$ cat src/rtl/rst_sequencer.sv
// rtl/rst_sequencer.sv - central reset controller releasing downstream domains in index order
module rst_sequencer #(
    parameter int NUM_DOMAINS = 4,
    parameter int HOLD_CYCLES = 16,
    parameter int ACK_TIMEOUT = 1024,
    parameter int SYNC_STAGES = 2,
    localparam int CUR_W = (NUM_DOMAINS > 1) ? $clog2(NUM_DOMAINS) : 1
) (
    input  logic                   clk,
    input  logic                   rst_async,
    input  logic                   pll_locked,
    input  logic                   sw_rst_req,
    input  logic [NUM_DOMAINS-1:0] dom_rst_ack,
    output logic [NUM_DOMAINS-1:0] dom_rst_async,
    output logic [NUM_DOMAINS-1:0] dom_deassert,
    output logic [CUR_W-1:0]       cur_domain,
    output logic                   sys_ready,
    output logic                   timeout_err
);
    localparam int HOLD_W = $clog2(HOLD_CYCLES);
    localparam int ACK_W  = $clog2(ACK_TIMEOUT);
    localparam logic [HOLD_W-1:0] HOLD_LAST = HOLD_W'(HOLD_CYCLES - 1);
    localparam logic [ACK_W-1:0]  ACK_LAST  = ACK_W'(ACK_TIMEOUT - 1);
    localparam logic [CUR_W-1:0]  CUR_LAST  = CUR_W'(NUM_DOMAINS - 1);

    typedef enum logic [1:0] {
        ST_ASSERT    = 2'd0,
        ST_WAIT_LOCK = 2'd1,
        ST_RELEASE   = 2'd2,
        ST_RUN       = 2'd3
    } state_t;

    state_t state_q, state_d;

    logic [SYNC_STAGES-1:0]                  lock_sync_q, lock_sync_d;
    logic [SYNC_STAGES-1:0][NUM_DOMAINS-1:0] ack_sync_q, ack_sync_d;
    logic                                    lock_s;
    logic [NUM_DOMAINS-1:0]                  ack_s;

    logic [HOLD_W-1:0]      hold_cnt_q, hold_cnt_d;
    logic [ACK_W-1:0]       ack_cnt_q, ack_cnt_d;
    logic [CUR_W-1:0]       cur_domain_q, cur_domain_d;
    logic [NUM_DOMAINS-1:0] dom_rst_async_q, dom_rst_async_d;
    logic [NUM_DOMAINS-1:0] dom_deassert_q, dom_deassert_d;
    logic                   sys_ready_q, sys_ready_d;
    logic                   timeout_err_q, timeout_err_d;
    logic                   enter_assert;

    // Acks reset high so a domain never looks released before it really is.
    always_comb begin
        lock_sync_d = {lock_sync_q[SYNC_STAGES-2:0], pll_locked};
        ack_sync_d  = {ack_sync_q[SYNC_STAGES-2:0], dom_rst_ack};
        lock_s      = lock_sync_q[SYNC_STAGES-1];
        ack_s       = ack_sync_q[SYNC_STAGES-1];
    end

    always_comb begin
        state_d         = state_q;
        hold_cnt_d      = hold_cnt_q;
        ack_cnt_d       = ack_cnt_q;
        cur_domain_d    = cur_domain_q;
        dom_rst_async_d = dom_rst_async_q;
        dom_deassert_d  = dom_deassert_q;
        sys_ready_d     = sys_ready_q;
        timeout_err_d   = timeout_err_q;
        enter_assert    = 1'b0;

        case (state_q)
            ST_ASSERT: begin
                if (hold_cnt_q == HOLD_LAST) begin
                    state_d         = ST_WAIT_LOCK;
                    dom_rst_async_d = '0;
                end else begin
                    hold_cnt_d = hold_cnt_q + HOLD_W'(1);
                end
            end
            ST_WAIT_LOCK: begin
                if (lock_s) begin
                    state_d        = ST_RELEASE;
                    cur_domain_d   = '0;
                    dom_deassert_d = NUM_DOMAINS'(1);
                    ack_cnt_d      = '0;
                end
            end
            ST_RELEASE: begin
                if (!lock_s || sw_rst_req) begin
                    enter_assert = 1'b1;
                end else if (!ack_s[cur_domain_q]) begin
                    if (cur_domain_q == CUR_LAST) begin
                        state_d     = ST_RUN;
                        sys_ready_d = 1'b1;
                    end else begin
                        // Shifting a one in keeps the released set contiguous from bit 0.
                        cur_domain_d   = cur_domain_q + CUR_W'(1);
                        dom_deassert_d = {dom_deassert_q[NUM_DOMAINS-2:0], 1'b1};
                        ack_cnt_d      = '0;
                    end
                end else if (ack_cnt_q == ACK_LAST) begin
                    timeout_err_d = 1'b1;
                    enter_assert  = 1'b1;
                end else begin
                    ack_cnt_d = ack_cnt_q + ACK_W'(1);
                end
            end
            ST_RUN: begin
                if (sw_rst_req || !lock_s) begin
                    enter_assert = 1'b1;
                end
            end
            default: begin
                enter_assert = 1'b1;
            end
        endcase

        if (enter_assert) begin
            state_d         = ST_ASSERT;
            dom_rst_async_d = '1;
            dom_deassert_d  = '0;
            sys_ready_d     = 1'b0;
            cur_domain_d    = '0;
            hold_cnt_d      = '0;
        end
    end

    always_ff @(posedge clk or posedge rst_async) begin
        if (rst_async) begin
            state_q         <= ST_ASSERT;
            lock_sync_q     <= '0;
            ack_sync_q      <= '1;
            hold_cnt_q      <= '0;
            ack_cnt_q       <= '0;
            cur_domain_q    <= '0;
            dom_rst_async_q <= '1;
            dom_deassert_q  <= '0;
            sys_ready_q     <= 1'b0;
            timeout_err_q   <= 1'b0;
        end else begin
            state_q         <= state_d;
            lock_sync_q     <= lock_sync_d;
            ack_sync_q      <= ack_sync_d;
            hold_cnt_q      <= hold_cnt_d;
            ack_cnt_q       <= ack_cnt_d;
            cur_domain_q    <= cur_domain_d;
            dom_rst_async_q <= dom_rst_async_d;
            dom_deassert_q  <= dom_deassert_d;
            sys_ready_q     <= sys_ready_d;
            timeout_err_q   <= timeout_err_d;
        end
    end

    assign dom_rst_async = dom_rst_async_q;
    assign dom_deassert  = dom_deassert_q;
    assign cur_domain    = cur_domain_q;
    assign sys_ready     = sys_ready_q;
    assign timeout_err   = timeout_err_q;

endmodule
$ cat config.mk
export PLATFORM = ihp-sg13g2
export DESIGN_NAME = rst_sequencer
export DESIGN_NICKNAME = d
export VERILOG_FILES = /design/src/rtl/rst_sequencer.sv
export SDC_FILE = /design/constraint.sdc
export NUM_CORES = 1
export LEC_CHECK = 0
export ABC_CLOCK_PERIOD_IN_PS = 1700
export CORE_ASPECT_RATIO = 0.8
export CORE_MARGIN = 20
export CORE_UTILIZATION = 60
export DETAILED_ROUTE_END_ITERATION = 7
export DONT_BUFFER_PORTS = 1
export PLACE_DENSITY = 0.77
export SYNTH_ARGS = -nofsm -noshare
export SYNTH_HDL_FRONTEND = slang
export SYNTH_SLANG_ARGS = --single-unit
$ cat constraint.sdc
create_clock -name clk -period 1.7 [get_ports clk]
set_input_delay 0 -clock clk [delete_from_list [all_inputs] [get_ports clk]]
set_output_delay 0 -clock clk [all_outputs]
set_load 0.02 [all_outputs]
# ---- Word-level counts from Yosys, hierarchy flattened
# Index checks and enable logic that the tools add are counted.
dict set report classes {
  add_sub_neg 3
  multipliers 0
  div 0
  order_cmp 1
  n_eq_ne 19
  shifts 0
  n_mux 43
  bitwise 1
  n_reduce_logical 17
}
# operator count
set op_table {}
lappend op_table {{2-to-1 mux 10 bit} 5}
lappend op_table {{2-to-1 mux 4 bit} 11}
lappend op_table {{inequality test 3 bit, second input constant} 8}
lappend op_table {{2-to-1 mux 2 bit} 11}
lappend op_table {{case mux 10 bit (2 select lines)} 1}
lappend op_table {{adder 10 x 1 -> 10 bit, second input constant} 1}
lappend op_table {{== test 10 bit, second input constant} 1}
lappend op_table {{2-to-1 mux 1 bit} 10}
lappend op_table {{inequality test 2 bit, second input constant} 5}
lappend op_table {{AND reduction 5 bit} 2}
lappend op_table {{nonzero test 2 bit} 5}
lappend op_table {{case mux 4 bit (2 select lines)} 1}
lappend op_table {{AND reduction 4 bit} 2}
lappend op_table {{== test 2 bit, second input constant} 3}
lappend op_table {{case mux 2 bit (3 select lines)} 1}
lappend op_table {{AND reduction 6 bit} 1}
lappend op_table {{adder 4 x 1 -> 4 bit, second input constant} 1}
lappend op_table {{== test 4 bit, second input constant} 1}
lappend op_table {{case mux 2 bit (2 select lines)} 1}
lappend op_table {{AND reduction 2 bit} 2}
lappend op_table {{nonzero test 4 bit} 1}
lappend op_table {{less-than comparator 2 x 3 -> 1 bit, second input constant} 1}
lappend op_table {{nonzero test 3 bit} 1}
lappend op_table {{adder 2 x 1 -> 2 bit, second input constant} 1}
lappend op_table {{other kinds (7)} 7}
dict set report totals {
  register_bits 38
  latch_bits 0
  ramBits 0
  rom_bits 0
  inputBits 8
  output_inout_bits 12
  word_cells 95
  n_memories 0
}

# ---- Longest topological paths before layout
# Gate-level depths: netlist of run 1.
dict set report depth {
  ltp_word 7
  ltp_mapped 7
  depth_no_buf 5
}

# ---- Least setup slack after synthesis of run 1
# Ideal clock, no wire load.
dict set report synth_timing {
  path_type {register to register}
  startpoint {register cur_domain_q[0] (netlist: cur_domain[0])}
  endpoint {register ack_cnt_q[9]}
  arrival_ns 1.140
  required_ns 1.582
  path_slack_ns 0.442
  stages_incl_launch_ff 7
  n_path_buf 1
  period_less_slack_ns 1.258
  path_cell_list {dfrbpq_1 mux4_1 nand2b_2 o21ai_1 buf_4 or3_2 mux2_2}
}
dict set report synth_via {
  elab_chain_cells 5
  elab_cells_between_ends 9
}
# element line_no
set synth_lines {}
lappend synth_lines {{start, declared} 42} ;# logic [CUR_W-1:0] cur_domain_q, cur_domain_d;
lappend synth_lines {{start signal, assigned} 143} ;# cur_domain_q <= cur_domain_d;
lappend synth_lines {{binary-select mux 1 bit (select 2 bit)} 88} ;# end else if (!ack_s[cur_domain_q]) begin
lappend synth_lines {{2-to-1 mux 1 bit (not written as such)} 88}
lappend synth_lines {{2-to-1 mux 10 bit} 88}
lappend synth_lines {{2-to-1 mux 10 bit} 86} ;# if (!lock_s || sw_rst_req) begin
lappend synth_lines {{case mux 10 bit (2 select lines)} 68} ;# case (state_q)
lappend synth_lines {{end signal, assigned} 142} ;# ack_cnt_q <= ack_cnt_d;
lappend synth_lines {{end, declared} 41} ;# logic [ACK_W-1:0] ack_cnt_q, ack_cnt_d;
# Parallel ways exist; a longest one is shown, timed or not. The select of a mux whose other input is x is not followed.
# A chain may end at the register's enable or synchronous reset.

# ---- Worst setup path after layout of run 1
dict set report layout_timing {
  startpoint {register cur_domain_q[0] (netlist: cur_domain[0])}
  endpoint {register ack_cnt_q[7]}
}
# The elaborated chain is that of the path after synthesis.

==> metrics.txt, run 1 <==
power density normalized to cell area=712 nW/µm²; Chip Height=104 µm; total number of vias=1326; largest cells by area after synthesis=sg13g2_dfrbpq_1, sg13g2_o21ai_1, sg13g2_inv_1; H-tree depth=3; unrepaired setup endpoints after global routing=false; number of clock sinks seen by CTS=35; cells after synthesis=186; area growth from synthesis to final layout=7.61%; synthesized-area fraction occupied by ao, oa, aoi and oai cells=13.8%; max-fanout violation count=0; worst-case reg-to-reg path depth=5; highest routed metal layer=Metal4; maximum fanout encountered on the critical timing path=7; area share of xor/xnor cells in the synthesized design=0.476%; residual DRC count=0; setup violators final=0; final wirelength=4590 µm; first-pass iteration count of the detailed router=4; dominant cell type by area after synthesis=sg13g2_dfrbpq_1; count of port buffers added during placement=0; Metal2 wire length=2320 µm; worst ir drop on vdd=4.87 mV; Overall Power=2.34 mW; Wirelength per Cell=22.4 µm; number of tap cells inserted=0; R2R Setup Slk=0.30 ns; clock tree skew after final layout=0.00516 ns; Synthesis Warnings=1; number of setup buffers added after CTS=0; commonest cells after routing, fill and taps aside=sg13g2_dfrbpq_1, sg13g2_inv_1, sg13g2_o21ai_1, sg13g2_nor2_1, sg13g2_a21oi_1; Final Core Density=68.6%; post-synthesis net count=194; most common cell after layout, fill and taps aside=sg13g2_dfrbpq_1; post-synth cell types=26; total negative setup slack=0 ns; portion of netlist area occupied by mux cells=1.90%; Detailed Place HPWL=3470 µm; number of antenna violations at the first check in global routing=0; clock tree from TritonCTS=done; Setup crit start kind=register; starting density of the core=63.7%; largest net degree at the start of global routing=9; flip-flop and latch count after synthesis=35; antenna-violating nets left=0; max-slew violations=0; top-level I/O count=20; final hold violation count=0; Leak=114 nW; number of buffers inserted during clock tree synthesis=9; total global routing overflow=0; period utilisation layout=82.5%; fraction of layout instances using a drive strength above 1=6.34%; average footprint of a synthesized cell=16.4 µm²; fraction of synthesized cell area taken by the top area cell type=56.2%; Post-layout nets=210; CP Launch Point=cur_domain[0]; total Metal3 wirelength after detailed routing=2060 µm; R2R Path Start=cur_domain[0]; number of violations of the max-capacitance limit=0; normalized max-slew margin=85.7%; post-cts resize count=0; global-route wire length before repair=7960 µm; Die Outline Area=12400 µm²; status=finished, final reports clean; core area=4790 µm²; required arrival time at the worst endpoint=1.79 ns; hold crit path type=in -> async; startpoint-to-endpoint class of the critical path=reg -> reg; number of hold buffers added after cts=6; Fill cells=212; arrival time at the worst endpoint=1.49 ns; number of antenna repair diodes=0; die width=120 µm; # rows=16; sequential-to-total area share from yosys stat=56.2%; Max clock buf depth=2; total global-route track usage=5.89%; Max Clock Freq=0.713 GHz; routability-driven placement congestion ratio=0.493; via count of the first global-routing pass=1332; footprint of the multi-input gates=1140 µm²; terminus of the critical flop-to-flop path=ack_cnt_q[7]; category of the worst setup path capture point=register; FF+latch area=1710 µm²; combinational family with the most area after synthesis=simple AND/OR/NAND/NOR gates; fraction of the mapped netlist area in simple logic gates=21.1%; Clock Root Buffer=sg13g2_buf_4; Worst-Margin Slew=0.358 ns; initial detailed-routing violation count=78; Detail Route Metal4 WL=217 µm; fin crit period=1.40 ns; clock slew at the register clock pins of the worst setup and hold paths=0.04 ns; Mapped Area=3050 µm²; vias per cell=6.47; worst-skew pair later-pin latency=0.22 ns
## cell type report
cell class | instances | share of cell area [%]
sequential | 35 | 52.2
clock buffer | 9 | 3.98
inverter | 24 | 3.98
timing repair buffer | 12 | 4.36
clock inverter | 5 | 0.829
multi-input combinational | 120 | 34.6
## cell usage after synthesis
library cell	instances
sg13g2_dfrbpq_1	35
sg13g2_o21ai_1	27
sg13g2_inv_1	24
sg13g2_nor2_1	15
sg13g2_a21oi_1	14
sg13g2_nand2_1	13
sg13g2_and2_1	7
sg13g2_nand3_1	7
sg13g2_nor2b_1	6
sg13g2_nand4_1	5
sg13g2_and3_1	4
sg13g2_nand2b_1	4
sg13g2_nor3_1	4
sg13g2_a21o_1	3
sg13g2_buf_1	3
sg13g2_or2_1	3
sg13g2_buf_2	2
sg13g2_buf_4	2
sg13g2_a22oi_1	1
sg13g2_and4_1	1
sg13g2_mux2_2	1
sg13g2_mux4_1	1
sg13g2_nand2b_2	1
sg13g2_nor4_1	1
sg13g2_or3_2	1
sg13g2_xnor2_1	1
## report_power, final
group / switching (mW) / internal (mW)
Clock: 0.189 / 0.202
Combinational: 0.260 / 0.179
Sequential: 0.141 / 1.37
## critical path, cell delays in order (launching register included)
cell	delay [ns]
sg13g2_dfrbpq_1	0.30
sg13g2_mux4_1	0.35
sg13g2_nor3_1	0.21
sg13g2_and2_1	0.22
sg13g2_nand3_1	0.11
sg13g2_a22oi_1	0.09
## metal layers
layer | vias up | track usage (%)
Metal1 | 683 | -
Metal2 | 599 | 14.8
Metal3 | 44 | 9.41
Metal4 | 0 | 0
Metal5 | - | 0
## worst max path at each step
stage | slack [ns] | end
CTS | 0.30 | ack_cnt_q[7]
global placement | 0.37 | ack_cnt_q[7]
detailed placement | 0.32 | ack_cnt_q[7]
finish | 0.30 | ack_cnt_q[7]
floorplan | 0.44 | ack_cnt_q[9]
global route | 0.19 | ack_cnt_q[7]
## per-stage QoR
stage | setup WS [ns] | instances | hold WS, ns | cell area [µm²]
floorplan | 0.442 | 186 | 0.0322 | 3050
detailed placement | 0.322 | 185 | 0.0325 | 3030
CTS | 0.300 | 205 | 0.0486 | 3280
global placement | 0.375 | 185 | 0.0324 | 3030
global route | 0.188 | 205 | 0.0480 | 3280
finish | 0.298 | 205 | 0.0496 | 3280
## registers in the layout (all words and copies together) (netlist names)
register	count
ack_cnt_q	10
state_q	2
ack_sync_d	4
ack_s	4
dom_rst_async	1
dom_deassert	4
cur_domain	2
timeout_err	1
hold_cnt_q	4
lock_sync_q	2
sys_ready	1
## cell families after synthesis
group	Yosys count
multiplexers	2
XOR/XNOR	1
AO/OA/AOI/OAI	45
flip-flops	35
buffers and inverters	31
AND/OR/NAND/NOR	72
Power figures use the tool's default switching activity.
==> run 2: changes to the inputs <==
ABC_AREA = 1   (was default)
ABC_CLOCK_PERIOD_IN_PS = 1400   (was 1700)
clock period = 1.4 ns   (was 1.7 ns; I/O delays follow)
==> run 2 against run 1 <==
Against the previous run: the flow now finishes with violations (negative setup slack); die area shrank 2.8%; sequential cell count did not move; non-clock buffer count increased by 42; final area rose by 11%; largest cell class unchanged.
==> metrics.txt, run 2 <==
normalized max-slew margin=85.9% (+0.20 points); least setup slack across all paths after layout=-0.106 ns (-0.405 ns); Wirelength per Cell=23.5 µm (+4.9%); fraction of synthesized cell area taken by the top area cell type=58.7% (+2.5 points); number of clock sinks seen by CTS=35 (unchanged); unrepaired setup endpoints after global routing=true; Leak=77.1 nW (-33%); post-route worst hold slack=0.0748 ns (+0.0252 ns); required arrival time at the worst endpoint=1.51 ns (-0.28 ns); # rows=15 (-1); number of antenna violations at the first check in global routing=0 (unchanged); share of power burned in combinational logic=28.8% (+10 points); Mapped Area=2920 µm² (-4.3%); startpoint-to-endpoint class of the critical path=reg -> reg; total global routing overflow=0 (unchanged); area share of xor/xnor cells in the synthesized design=2.49% (+2.0 points); maximum fanout encountered on the critical timing path=7 (unchanged); Chip Height=102 µm (-1.3%); Max clock buf depth=2 (unchanged); flip-flop and latch count after synthesis=35 (unchanged); Worst-Margin Slew=0.352 ns (-0.00509 ns); worst-skew pair later-pin latency=0.22 ns (about the same); max FFs per register=10 (unchanged); total buffers and inverters traversed by the critical path=2 (+2); kind of cell adding the most delay to the critical path=simple AND/OR/NAND/NOR gates; fraction of layout instances using a drive strength above 1=20.8% (+14 points); Detailed Place HPWL=3420 µm (-1.5%); most frequent cell after synthesis=sg13g2_dfrbpq_1; sequential-to-total area share from yosys stat=58.7% (+2.5 points); cells after synthesis=182 (-2.2%); number of buffers inserted during clock tree synthesis=9 (unchanged); max incr delay on CP=0.20 ns (-0.15 ns); most common cell after layout, fill and taps aside=sg13g2_buf_1; routability-driven placement congestion ratio=0.505 (+2.6%); largest net degree at the start of global routing=9 (unchanged); most flop-heavy register=ack_cnt_q; starting density of the core=66.2% (+2.5 points); total number of vias=1483 (+12%); fraction of the mapped netlist area in simple logic gates=23.7% (+2.6 points); violations in the final reports=negative setup slack; Max Clock Freq=0.664 GHz (-6.9%); antenna-violating nets left=0 (unchanged); clock tree from TritonCTS=done; number of tap cells inserted=0 (unchanged); total negative setup slack=-0.986 ns (-0.986 ns); top-level I/O count=20 (unchanged); Clock Root Buffer=sg13g2_buf_4; total global-route track usage=6.02% (+0.13 points); Most used DFF post-synth=sg13g2_dfrbpq_1; die width=118 µm (-1.5%); status=complete, but fails checks; cell internal pwr=2.08 mW (+19%); average footprint of a synthesized cell=16.0 µm² (-2.2%); fin crit period=1.51 ns (+0.105 ns); post-synthesis net count=190 (-2.1%); category of the worst setup path capture point=register; max-fanout violation count=0 (unchanged); number of antenna repair diodes=0 (unchanged); cell chain of the critical path=nand2_2 > nor3_2 > nand4_1 > nor3_2 > nand3_1 > buf_1 > nand4_1 > buf_4 > nand2_2 > nand2_1 > nand2_1; clock slew at the register clock pins of the worst setup and hold paths=0.05 ns (about the same); sequential share of power=54.5% (-10 points); most frequent cells after synthesis=sg13g2_dfrbpq_1, sg13g2_nand2_1, sg13g2_inv_1, sg13g2_nor2_1, sg13g2_nand3_1; H-tree depth=3 (unchanged); combinational family with the most area after synthesis=simple AND/OR/NAND/NOR gates; hold crit path type=in -> async; worst ir drop on vdd=8.83 mV (+81%); core area=4410 µm² (-8.0%); initial detailed-routing violation count=69 (-12%); final hold violation count=0 (unchanged); number of violations of the max-capacitance limit=0 (unchanged); cell with the largest stage delay on the worst path=sg13g2_dfrbpq_2; Post-layout nets=250 (+19%); commonest cells after routing, fill and taps aside=sg13g2_buf_1, sg13g2_dfrbpq_1, sg13g2_inv_1, sg13g2_nand2_2, sg13g2_nand2_1; Die Outline Area=12100 µm² (-2.8%); switching power=0.810 mW (+37%); post-synth cell types=21 (-19%); portion of netlist area occupied by mux cells=0% (-1.9 points); residual DRC count=0 (unchanged); first-pass iteration count of the detailed router=4 (unchanged); Setup crit start kind=register; Switching Fraction=28.0% (+2.8 points); power density normalized to cell area=792 nW/µm² (+11%); dominant cell type by area after synthesis=sg13g2_dfrbpq_1; Synthesis Warnings=1 (unchanged); clock tree skew after final layout=0.0103 ns (+0.00516 ns); global-route wire length before repair=8110 µm (+1.9%); final wirelength=5760 µm (+25%); max-slew violations=0 (unchanged); period utilisation layout=108% (+25 points); largest cells by area after synthesis=sg13g2_dfrbpq_1, sg13g2_nand2_1, sg13g2_inv_1; synthesized-area fraction occupied by ao, oa, aoi and oai cells=8.33% (-5.5 points); via count of the first global-routing pass=1347 (+1.1%); area growth from synthesis to final layout=25.1%; arrival time at the worst endpoint=1.61 ns (+0.12 ns); vias per cell=6.05 (-6.4%); setup violators final=18 (+18); count of port buffers added during placement=0 (unchanged); part of the power in the clock network=16.7% (about the same)
-- run 2: changes by cell type after synthesis, sizes merged, moves of 3 or more --
cell    delta
or2        -3
a21o       -3
nand2b     -4
nand3      +7
and2       -6
o21ai     -15
xnor2      +4
and3       -4
inv        +4
nand2     +21
-- run 2: cell families after synthesis --
family / after synthesis
AO/OA/AOI/OAI: 26
flip-flops: 35
buffers and inverters: 33
XOR/XNOR: 5
AND/OR/NAND/NOR: 83
-- run 2: worst paths after layout --
check | slack, ns | from | to | cells after the start
hold reg to reg | 0.19 | ack_sync_d[4] | ack_s[0] | 0
setup / recovery | -0.11 | ack_cnt_q[1] | cur_domain[1] | 11
min in group clk | 0.17 | pll_locked | lock_sync_q[0] | 1
hold / removal | 0.07 | rst_async | ack_sync_d[4] | 1
setup reg to reg | -0.11 | ack_cnt_q[1] | cur_domain[1] | 11
max in group asynchronous | 0.89 | rst_async | ack_cnt_q[9] | 3
-- run 2: repair_timing --
| action | in CTS | in global routing |
|---|---|---|
| setup buffers | 16 | 21 |
| endpoints found under the setup margin | 16 | 25 |
| resized for setup | 3 | 38 |
| pin swaps | 4 | 15 |
| hold buffers | 6 | 0 |
| endpoints found under the hold margin | 6 | 0 |
-- run 2: cell type report --
type,count,area (µm²)
Sequential cell,35,1720
Multi-Input combinational cell,114,1100
Fill cell,140,757
Timing Repair Buffer,54,508
Inverter,28,165
Clock buffer,9,131
Clock inverter,5,27.2
-- run 2: per-layer routing --
| layer | track usage (%) | up-vias | wire [µm] | share of wire (%) |
|---|---|---|---|---|
| Metal1 | - | 731 | - | - |
| Metal2 | 14.2 | 678 | 2770 | 48 |
| Metal3 | 9.70 | 70 | 2490 | 43 |
| Metal4 | 0.816 | 4 | 469 | 8.1 |
| Metal5 | 0 | - | 27 | 0.47 |
-- run 2: stage by stage --
stage / instance area [µm²] / power, mW / cells / utilization (%) / setup slack [ns]
after detailed placement: 2990 / 2.10 / 192 / 67.7 / -0.0631
after CTS: 3370 / 2.59 / 228 / 76.3 / 0.00158
final: 3650 / 2.89 / 245 / 82.8 / -0.106
after global routing: 3650 / 3.01 / 245 / 82.8 / -0.197
after floorplan: 2920 / 1.97 / 182 / - / 0.0681
after global placement: 2990 / 2.07 / 192 / 67.7 / 0.0807
-- run 2: power by group through the flow --
stage	sequential [mW]	combinational, mW	clock (mW)
6_report	1.57	0.834	0.483
5_1_grt	1.58	0.890	0.536
4_1_cts	1.57	0.535	0.483
3_5_place_dp	1.59	0.517	0
3_3_place_gp	1.58	0.489	0
2_1_floorplan	1.58	0.384	0
==> run 3: changes to the inputs <==
==> constraint.sdc (replaced) <==
create_clock -name clk -period 1.4 [get_ports clk]
set_input_delay 0.42 -clock clk [delete_from_list [all_inputs] [get_ports clk]]
set_output_delay 0.42 -clock clk [all_outputs]
set_load 0.02 [all_outputs]
==> run 3 against run 2 <==
Against the previous run: the flow still finishes with violations (negative setup slack); setup slack improved by 0.078 ns; global-route usage is 0.52 points lower; worst hold slack gained 0.12 ns; core utilization is 7.4 points lower; combinational power fell by 20%; routed wire length is 19% lower; cell count decreased by 9.8%; sequential share of layout area increased by 4.6 points; critical endpoint unchanged; largest cell class unchanged.
==> metrics.txt, run 3 (synthesis gave the netlist of run 2 again) <==
status=complete, but fails checks; violations in the final reports=negative setup slack; worst ir drop on vdd=10.2 mV (+15%); arrival time at the worst endpoint=1.53 ns (-0.08 ns); Worst-Margin Slew=0.419 ns (+0.0661 ns); count of port buffers added during placement=0 (unchanged); total buffers and inverters traversed by the critical path=3 (+1); maximum fanout encountered on the critical timing path=7 (unchanged); Chip Height=102 µm (unchanged); Max Clock Freq=0.700 GHz (+5.4%); clock tree skew after final layout=0.00538 ns (-0.00494 ns); total global-route track usage=5.50% (-0.52 points); number of violations of the max-capacitance limit=0 (unchanged); hold crit path type=reg -> reg; number of antenna violations at the first check in global routing=0 (unchanged); Overall Power=2.71 mW (-6.2%); global-route wire length before repair=7350 µm (-9.3%); clock tree from TritonCTS=done; power density normalized to cell area=815 nW/µm² (+3.0%); worst-skew pair later-pin latency=0.22 ns (about the same); normalized max-slew margin=83.3% (-2.6 points); core area=4410 µm² (unchanged); # rows=15 (unchanged); max incr delay on CP=0.20 ns (about the same); number of buffers inserted during clock tree synthesis=9 (unchanged); fin crit period=1.43 ns (-0.0775 ns); Max clock buf depth=2 (unchanged); number of antenna repair diodes=0 (unchanged); Wirelength per Cell=21.1 µm (-10%); setup violators final=5 (-13); die width=118 µm (unchanged); cell chain of the critical path=inv_2 > nor3_2 > nand4_1 > nor3_2 > nand3_1 > buf_2 > nand4_1 > buf_1 > nand3_1 > nand2_1; number of clock sinks seen by CTS=35 (unchanged); top-level I/O count=20 (unchanged); kind of cell adding the most delay to the critical path=simple AND/OR/NAND/NOR gates; number of hold buffers added after cts=0 (-6); total number of vias=1302 (-12%); residual DRC count=0 (unchanged); Post-layout nets=226 (-9.6%); required arrival time at the worst endpoint=1.51 ns (about the same); clock slew at the register clock pins of the worst setup and hold paths=0.04 ns (about the same); startpoint-to-endpoint class of the critical path=reg -> reg; max-fanout violation count=0 (unchanged); starting density of the core=66.2% (unchanged); most flop-heavy register=ack_cnt_q; area growth from synthesis to final layout=13.9%; routability-driven placement congestion ratio=0.505 (unchanged); first-pass iteration count of the detailed router=4 (unchanged); antenna-violating nets left=0 (unchanged); cell with the largest stage delay on the worst path=sg13g2_dfrbpq_1; Clock Root Buffer=sg13g2_buf_4; H-tree depth=3 (unchanged); Detailed Place HPWL=3360 µm (-1.7%); most common cell after layout, fill and taps aside=sg13g2_dfrbpq_1; unrepaired setup endpoints after global routing=true; final hold violation count=0 (unchanged); least setup slack across all paths after layout=-0.0288 ns (+0.0775 ns); max-slew violations=0 (unchanged); category of the worst setup path capture point=register; Die Outline Area=12100 µm² (unchanged); final wirelength=4660 µm (-19%); initial detailed-routing violation count=46 (-33%); total global routing overflow=0 (unchanged); dpl cells=192 (unchanged); fraction of layout instances using a drive strength above 1=14.5% (-6.3 points); largest net degree at the start of global routing=9 (unchanged); number of tap cells inserted=0 (unchanged); commonest cells after routing, fill and taps aside=sg13g2_dfrbpq_1, sg13g2_inv_1, sg13g2_nand2_1, sg13g2_buf_1, sg13g2_nor2_1; Setup crit start kind=register; vias per cell=5.89 (-2.7%); post-route non-filler standard cell count=221 (-9.8%); max FFs per register=10 (unchanged); Leak=85.8 nW (+11%); R2R Setup Slk=-0.03 ns (+0.08 ns); period utilisation layout=102% (-5.5 points); via count of the first global-routing pass=1272 (-5.6%)
## run 3: routing by layer
metal | wire [µm] | GRT usage (%) | vias to the layer above | share of wire [%]
Metal1 | - | - | 678 | -
Metal2 | 2270 | 12.9 | 576 | 49
Metal3 | 2120 | 9.29 | 48 | 45
Metal4 | 276 | 0.233 | 0 | 5.9
Metal5 | 0 | 0 | - | 0
## run 3: final cells by class
type | count | area (µm²)
Clock inverter | 5 | 27.2
Inverter | 28 | 161
Fill cell | 190 | 1080
Clock buffer | 9 | 131
Sequential cell | 35 | 1720
Multi-Input combinational cell | 114 | 1040
Timing Repair Buffer | 30 | 245
## run 3: final timing paths
kind	from	endpoint	depth (start not counted)
worst max-delay path	ack_cnt_q[3]	cur_domain[1]	10
worst max register to register	ack_cnt_q[3]	cur_domain[1]	10
worst min-delay path	lock_sync_q[0]	lock_sync_q[1]	0
min in group asynchronous	rst_async	ack_cnt_q[8]	1
worst min register to register	lock_sync_q[0]	lock_sync_q[1]	0
max in group asynchronous	rst_async	timeout_err	2
## run 3: power breakdown
part           internal (mW)  total (mW)  switching, mW
Sequential              1.51        1.57         0.0650
Clock                  0.246       0.474          0.228
Combinational          0.249       0.665          0.416
Total                   2.00        2.71          0.709
## run 3: through the flow
step | hold WS, ns | area [µm²] | TNS [ns] | utilization (%) | worst slack, ns
after floorplan | 0.184 | 2920 | 0 | - | 0.0681
after global placement | 0.185 | 2980 | 0 | 67.7 | 0.0674
after detailed placement | 0.191 | 2980 | -0.178 | 67.7 | -0.0456
after CTS | 0.201 | 3170 | 0 | 71.9 | 0.00554
after global routing | 0.203 | 3330 | -0.835 | 75.4 | -0.112
final | 0.197 | 3330 | -0.0972 | 75.4 | -0.0288
## run 3: what timing repair did
item	4_1_cts	5_1_grt
setup buffers	3	12
resized for setup	2	17
endpoints found under the setup margin	10	23
pin swaps	2	11
